### config.mk
export PLATFORM = ihp-sg13g2
export DESIGN_NAME = rtu_rsp_buffer
export DESIGN_NICKNAME = d
export VERILOG_FILES = /design/src/rtl/rtu_rsp_buffer.sv
export SDC_FILE = /design/constraint.sdc
export NUM_CORES = 2
export LEC_CHECK = 0
export BUFFER_PORTS_ARGS = -buffer_cell sg13g2_buf_1
export CAP_MARGIN = 20
export CORE_UTILIZATION = 49
export CTS_CLUSTER_DIAMETER = 150
export DETAILED_ROUTE_END_ITERATION = 7
export PLACE_DENSITY = 0.73
export SLEW_MARGIN = 20
export SYNTH_ARGS = -nofsm -noshare
export SYNTH_HDL_FRONTEND = slang
export SYNTH_SLANG_ARGS = --single-unit
### constraint.sdc
create_clock -name clk_i -period 2.9 [get_ports clk_i]
set_clock_uncertainty 0.15 [all_clocks]
set_input_delay 0.725 -clock clk_i [delete_from_list [all_inputs] [get_ports clk_i]]
set_output_delay 0.725 -clock clk_i [all_outputs]
set_load 0.01 [all_outputs]
### src/rtl/rtu_rsp_buffer.sv
// rtu_rsp_buffer: demultiplexes the shared RTU response bus into one
// first-word-fall-through FIFO per ingress port. The head of each FIFO is
// presented to the switch core as a parallel valid/ack interface.
//
// Handshake: rtu_rsp_valid_o[p] is high whenever FIFO p holds at least one
// entry, and the head fields of port p are stable while it stays high. An
// entry is consumed at a rising edge where both rtu_rsp_valid_o[p] and
// rtu_rsp_ack_i[p] are high. An ack while valid is low has no effect. The
// input side has no backpressure: a response aimed at a full port is dropped
// and recorded in the sticky overflow_o flag.
module rtu_rsp_buffer #(
    parameter int g_num_ports      = 11,
    parameter int g_port_idx_width = 4,
    parameter int g_prio_width     = 3,
    parameter int g_fifo_depth     = 4
) (
    input  logic                                 clk_i,
    input  logic                                 rst_n_i,
    input  logic                                 rsp_valid_i,
    input  logic [g_port_idx_width-1:0]          rsp_port_i,
    input  logic [g_num_ports-1:0]               rsp_mask_i,
    input  logic                                 rsp_drop_i,
    input  logic [g_prio_width-1:0]              rsp_prio_i,
    output logic [g_num_ports-1:0]               rsp_full_o,
    output logic [g_num_ports-1:0]               rtu_rsp_valid_o,
    input  logic [g_num_ports-1:0]               rtu_rsp_ack_i,
    output logic [g_num_ports*g_num_ports-1:0]   rtu_dst_port_mask_o,
    output logic [g_num_ports-1:0]               rtu_drop_o,
    output logic [g_num_ports*g_prio_width-1:0]  rtu_prio_o,
    output logic [g_num_ports-1:0]               overflow_o,
    output logic                                 bad_port_o
);

    localparam int PtrW = $clog2(g_fifo_depth);
    localparam int CntW = PtrW + 1;
    localparam int EntW = g_num_ports + 1 + g_prio_width;

    // Entry layout: {mask, drop, prio}
    typedef logic [EntW-1:0] entry_t;

    entry_t          mem_q    [g_num_ports][g_fifo_depth];
    entry_t          mem_d    [g_num_ports][g_fifo_depth];
    logic [PtrW-1:0] rd_ptr_q [g_num_ports];
    logic [PtrW-1:0] rd_ptr_d [g_num_ports];
    logic [PtrW-1:0] wr_ptr_q [g_num_ports];
    logic [PtrW-1:0] wr_ptr_d [g_num_ports];
    logic [CntW-1:0] cnt_q    [g_num_ports];
    logic [CntW-1:0] cnt_d    [g_num_ports];

    logic [g_num_ports-1:0] overflow_q, overflow_d;
    logic                   bad_port_q, bad_port_d;

    logic                   in_range;
    logic [g_num_ports-1:0] sel;
    logic [g_num_ports-1:0] full;
    logic [g_num_ports-1:0] valid;
    logic [g_num_ports-1:0] push;
    logic [g_num_ports-1:0] pop;
    entry_t                 wr_entry;

    assign in_range = 32'(rsp_port_i) < 32'(g_num_ports);
    assign wr_entry = {rsp_mask_i, rsp_drop_i, rsp_prio_i};

    // Per-port status from the registered counts; fullness is judged on the
    // pre-clock count, so a same-cycle pop never makes room for a push.
    always_comb begin
        sel = '0;
        if (rsp_valid_i && in_range) begin
            sel[rsp_port_i] = 1'b1;
        end
        for (int p = 0; p < g_num_ports; p++) begin
            full[p]  = (cnt_q[p] == CntW'(g_fifo_depth));
            valid[p] = (cnt_q[p] != '0);
        end
        push = sel & ~full;
        pop  = rtu_rsp_ack_i & valid;
    end

    // Next-state for storage, pointers, counts and the status flags.
    always_comb begin
        mem_d    = mem_q;
        rd_ptr_d = rd_ptr_q;
        wr_ptr_d = wr_ptr_q;
        cnt_d    = cnt_q;
        for (int p = 0; p < g_num_ports; p++) begin
            if (push[p]) begin
                mem_d[p][wr_ptr_q[p]] = wr_entry;
                wr_ptr_d[p]           = wr_ptr_q[p] + PtrW'(1);
            end
            if (pop[p]) begin
                rd_ptr_d[p] = rd_ptr_q[p] + PtrW'(1);
            end
            case ({push[p], pop[p]})
                2'b10:   cnt_d[p] = cnt_q[p] + CntW'(1);
                2'b01:   cnt_d[p] = cnt_q[p] - CntW'(1);
                default: cnt_d[p] = cnt_q[p];
            endcase
        end
        overflow_d = overflow_q | (sel & full);
        bad_port_d = rsp_valid_i && !in_range;
    end

    // Head fields come straight from the entry at each read pointer.
    always_comb begin
        for (int p = 0; p < g_num_ports; p++) begin
            {rtu_dst_port_mask_o[p*g_num_ports +: g_num_ports],
             rtu_drop_o[p],
             rtu_prio_o[p*g_prio_width +: g_prio_width]} = mem_q[p][rd_ptr_q[p]];
        end
    end

    assign rsp_full_o      = full;
    assign rtu_rsp_valid_o = valid;
    assign overflow_o      = overflow_q;
    assign bad_port_o      = bad_port_q;

    // State registers; reset zeroes the storage too so heads never carry X.
    always_ff @(posedge clk_i) begin
        if (!rst_n_i) begin
            for (int p = 0; p < g_num_ports; p++) begin
                for (int e = 0; e < g_fifo_depth; e++) begin
                    mem_q[p][e] <= '0;
                end
                rd_ptr_q[p] <= '0;
                wr_ptr_q[p] <= '0;
                cnt_q[p]    <= '0;
            end
            overflow_q <= '0;
            bad_port_q <= 1'b0;
        end else begin
            mem_q      <= mem_d;
            rd_ptr_q   <= rd_ptr_d;
            wr_ptr_q   <= wr_ptr_d;
            cnt_q      <= cnt_d;
            overflow_q <= overflow_d;
            bad_port_q <= bad_port_d;
        end
    end

endmodule

Word level (Yosys, flattened, before mapping). Index checks and enable logic that the tools add are counted.

Register bits: 749. Input bits: 33. Output and inout port bits: 199. Logic and storage cells: 336.

$add $sub $neg: 44. $lt $le $gt $ge: 36. Equality and inequality tests: 33. Multiplexer cells: 80. Bitwise gates (word level): 27. Reductions and logical operators: 37.

Operators with widths (count): $bwmux W60 (11); $mux W15 (33); $bmux W15 S2 (11); $demux W15 S2 (11); $ge A3 B3 Y1 const B (22); $not A2 Y3 (22); $pmux W3 S2 (11); $add A2 B1 Y2 const B (22); $add A3 B1 Y3 const B (11); $and A11 B11 Y11 (3); $eq A3 B3 Y1 const B (11); $lt A3 B1 Y1 const B (11); $reduce_bool A3 Y1 (11); $sub A3 B1 Y3 const B (11); $eq A2 B1 Y1 const B (11); $eq A2 B2 Y1 const B (11); $reduce_bool A2 Y1 (11); $logic_and A1 B1 Y1 (14); $mux W11 (1); $not A11 Y11 (1); $or A11 B11 Y11 (1); $lt A4 B5 Y1 const B (1); $demux W1 S4 (1); $ge A4 B1 Y1 const B (1); 3 further kinds (3).

Logic depth before layout (Yosys ltp).
Depth after elaboration: 8. Depth in mapped cells: 11. Mapped depth without buffers: 6.

Worst setup path after synthesis. OpenSTA, ideal clock, no wires.

Path kind: input port to flip-flop. From: in rsp_port_i[3]. To: reg mem_q[410] (netlist name). Setup time: 117 ps. Arrival: 1799 ps. Required time: 2633 ps. Slack: 834 ps. Cell stages on the path: 11. Path buffers: 6. Cells stage by stage: buf_8 > nand3b_1 > buf_4 > buf_16 > or2_1 > buf_4 > nor4_1 > buf_4 > buf_8 > mux2_1 > and2_1.

Longest elaborated chain between the ends: 6. Elaborated cells on any way between the ends: 9. Classes of those cells: order compare: 3; mux: 3; bitwise: 1; reduce/logical: 2.

Ends and longest elaborated chain: start: declaration (RTL line 20) `input logic [g_port_idx_width-1:0] rsp_port_i,`; $lt A4 B5 Y1 (implied by the code) or $ge A4 B1 Y1 (tied branches) (RTL line 69) `sel[rsp_port_i] = 1'b1;`; $logic_and A1 B1 Y1 (implied by the code) (RTL line 69); $mux W1 (implied by the code) (RTL line 69); $demux W1 S4 (RTL line 69); $mux W11 (*) (RTL line 68) `if (rsp_valid_i && in_range) begin`; $and A11 B11 Y11 (*) (RTL line 75) `push = sel & ~full;`; end signal: assignment (RTL line 131) `mem_q <= mem_d;`; end: declaration (RTL line 41) `entry_t mem_q [g_num_ports][g_fifo_depth];`.

Mark *: on every way between the ends. The rest lies on a longest branch, timed or not. A chain may end at the register's enable or synchronous reset.

Worst setup path after layout.
From: reg rd_ptr_q[6] (netlist name). To: out rtu_dst_port_mask_o[79].

Longest elaborated chain between the ends: 4.

Ends and longest elaborated chain: start: declaration (RTL line 43) `logic [PtrW-1:0] rd_ptr_q [g_num_ports];`; start signal: assignment (RTL line 132) `rd_ptr_q <= rd_ptr_d;`; $not A2 Y3 (implied by the code) (RTL line 108) `rtu_prio_o[p*g_prio_width +: g_prio_width]} = mem_q[p][rd_ptr_q[p]];`; $bmux W15 S2 (RTL line 108); $mux W15 (implied by the code) (2 in series) (RTL line 108); end: declaration (RTL line 27) `output logic [g_num_ports*g_num_ports-1:0] rtu_dst_port_mask_o,`.

No other way between the ends. The select of a mux whose other input is x is not followed.

==> results.cfg <==
[timing]
fin_tns_setup_ps = 0
fin_crit_sh = 0.827
max_freq_ghz = 0.417
finalSetupViolations = 0
finalMaxSlewViolations = 0
relSlewSlack = 0.751
hold_viol = 0
drv_fanout = 1
fin_hold_ws_ps = 134
worstMarginPinSlew_ps = 625
rsz0062_at_grt = false
final.min_clock_period_ps = 2400

[power]
pwr-share-clk = 0.373
p_switching_mw = 3.55
p_int_mw = 19.9
vdd_drop_max_v = 0.0102
combPwrFrac = 0.027
p_per_area_nw_per_um2 = 287
p_leak_nw = 4150
seq_power_share = 0.600
switching_share = 0.151

[clock_tree]
insertion_delay_ps = 350
htree_num_levels = 4
cts-root-buf = buf_16
cts_inserted_buffers = 111
cts.sinks = 749
cts_buffer_depth = 3
cts-hold-fix-buffers = 0
cts_resized = 0
cts_tree = done
clkTransAtPathRegs_ps = 20
postCtsSetupBuffers = 0

[floorplanning]
dieWidth_um = 412
tap_cells = 0
core-area_um2 = 141000
pin_count = 232
start_util = 0.495
rows = 99
die_h_um = 412
dieArea_um2 = 170000

[cells_and_area]
n_fill_cell = 7174
antenna_cells = 0
nets = 4758
final_core_util = 0.580
final_cell_mix = dfrbpq_1, tiehi, buf_1
fin_area_um2 = 81700
layout-drive-gt1-share = 0.0544
syn2layout_area_growth_pct = 17.2

[drt]
via_count = 27200
firstDrtPassIters = 5
wire_per_inst_um = 29.0
post-route-drc-count = 0
avgViaCountPerCell = 5.75
wirelength_um = 137000
drt_iter0_drc = 1382
drtAntennaViolNets = 0

[setup_path]
startpoint_type = flip-flop
end_kind = primary output
critPathTopFamily = buffers and inverters
cp_num_buf_inv = 2
critPathMaxFanout = 8
critPathMostFrequentCell = buf_1
critPathMaxStageDelay_ps = 410
crit_path_cell_trace = buf_1 > mux4_1 > buf_1
required_ps = 2030
arrival_ps = 1520
worstSetupPathType = flip-flop to primary output
crit_slowest_cell = dfrbpq_1

[job]
drv_cap = 0

[yosys]
synth.area.top_cells = dfrbpq_1, mux4_1, mux2_1
netlist_area_um2 = 69800
synth_seq_cells = 749
synth_top_area_frac = 0.526
syn_area_per_cell_um2 = 19.7
yosys_warnings = 1
synth_largest_area_cell = dfrbpq_1
syn_inst = 3548
synth.distinct_cells = 37
yosysSeqAreaShare = 0.526

[global_routing]
grt_max_degree = 17
antenna_found_initial = 1
grt_first_pass_wirelength_um = 208000
overflow = 0
grt_usage = 0.103
grt_pass1_vias = 28200

[placed_design]
gp_congestion = 0.494
numPortBuffers = 231
postPlaceCellArea_um2 = 76600
hpwl_um = 105000

[outcome]
violations = fanout limit
status = complete, but fails checks

[min_path]
min_path_type = flip-flop to flip-flop
[per-layer routing]
| metal | track usage | wire (um) | vias up |
|---|---|---|---|
| Metal1 | - | - | 14400 |
| Metal2 | 0.250 | 72700 | 12400 |
| Metal3 | 0.169 | 62200 | 370 |
| Metal4 | 0.000761 | 2210 | 5 |
| Metal5 | 0 | 12 | - |
[cell type report]
type                            count  area [um^2]  share of cell area
Sequential cell                   749        36700               0.449
Multi-Input combinational cell   2338        28700               0.351
Timing Repair Buffer              727         5520              0.0675
Tie cell                          749         5440              0.0665
Clock buffer                      114         5150              0.0630
Inverter                           49          269             0.00329
[worst min-delay path, delay by kind of cell, from the launching register on]
kind               cells  cell delay [ps]
DFF                    1              170
AOI/OAI and AO/OA      1               50
and+or+nand+nor        1               30
[cells in the mapped netlist]
master,instances
nor2b_1,3
a221oi_1,1
dfrbpq_1,749
buf_8,41
nor4_2,26
and4_1,6
xor2_1,24
tiehi,1
a21oi_1,417
mux4_1,165
buf_4,33
nor4_1,20
nand3_1,54
a21oi_2,33
and3_1,5
and2_1,272
inv_1,48
nand3b_1,9
inv_2,1
nor2_2,4
nand2b_1,405
or4_1,5
mux2_1,278
nand2_1,415
nor3_1,19
a21o_1,10
buf_16,1
or2_1,9
nand4_1,18
o21ai_1,30
xnor2_1,16
nand2_2,20
buf_1,225
nor3_2,1
or3_1,6
nor2_1,67
buf_2,111
[path summary, 6_finish.rpt]
check	from	end	slack, ps	depth (start not counted)
worst max-delay path	rd_ptr_q[6]	rtu_dst_port_mask_o[79]	500	3
worst min-delay path	overflow_o[10]	overflow_o[10]	130	2
worst max register to register	cnt_q[17]	mem_q[309]	1050	6
worst min register to register	overflow_o[10]	overflow_o[10]	130	2
[stage by stage]
stage / setup slack [ps] / std cells / power (mW)
2_1_floorplan: 834 / 4296 / 14.6
3_3_place_gp: 141 / 4612 / 14.8
3_5_place_dp: 153 / 4612 / 14.8
4_1_cts: 442 / 4726 / 23.5
5_1_grt: 367 / 4726 / 23.9
6_report: 503 / 4726 / 23.4
[sequential cells by signal, summed over array words and instances, names as in the netlist]
name	flops
bad_port_o	1
wr_ptr_q	22
cnt_q	33
rd_ptr_q	22
overflow_o	11
mem_q	660
[power groups by stage]
| stage | registers [mW] | clock network (mW) | logic [mW] |
|---|---|---|---|
| after floorplan | 14.2 | 0 | 0.414 |
| after global placement | 14.2 | 0 | 0.631 |
| after global routing | 14.1 | 9.16 | 0.726 |
| after detailed placement | 14.2 | 0 | 0.633 |
| after CTS | 14.1 | 8.81 | 0.636 |
| final | 14.1 | 8.74 | 0.645 |
[cells by family after synthesis]
| logic type | synth area share |
|---|---|
| other | 0.000104 |
| multiplexers | 0.162 |
| XOR/XNOR | 0.00832 |
| flip-flops | 0.526 |
| buffers and inverters | 0.0631 |
| AO/OA/AOI/OAI | 0.0670 |
| AND/OR/NAND/NOR | 0.173 |
Note: power is estimated with default switching activity, not from simulation.
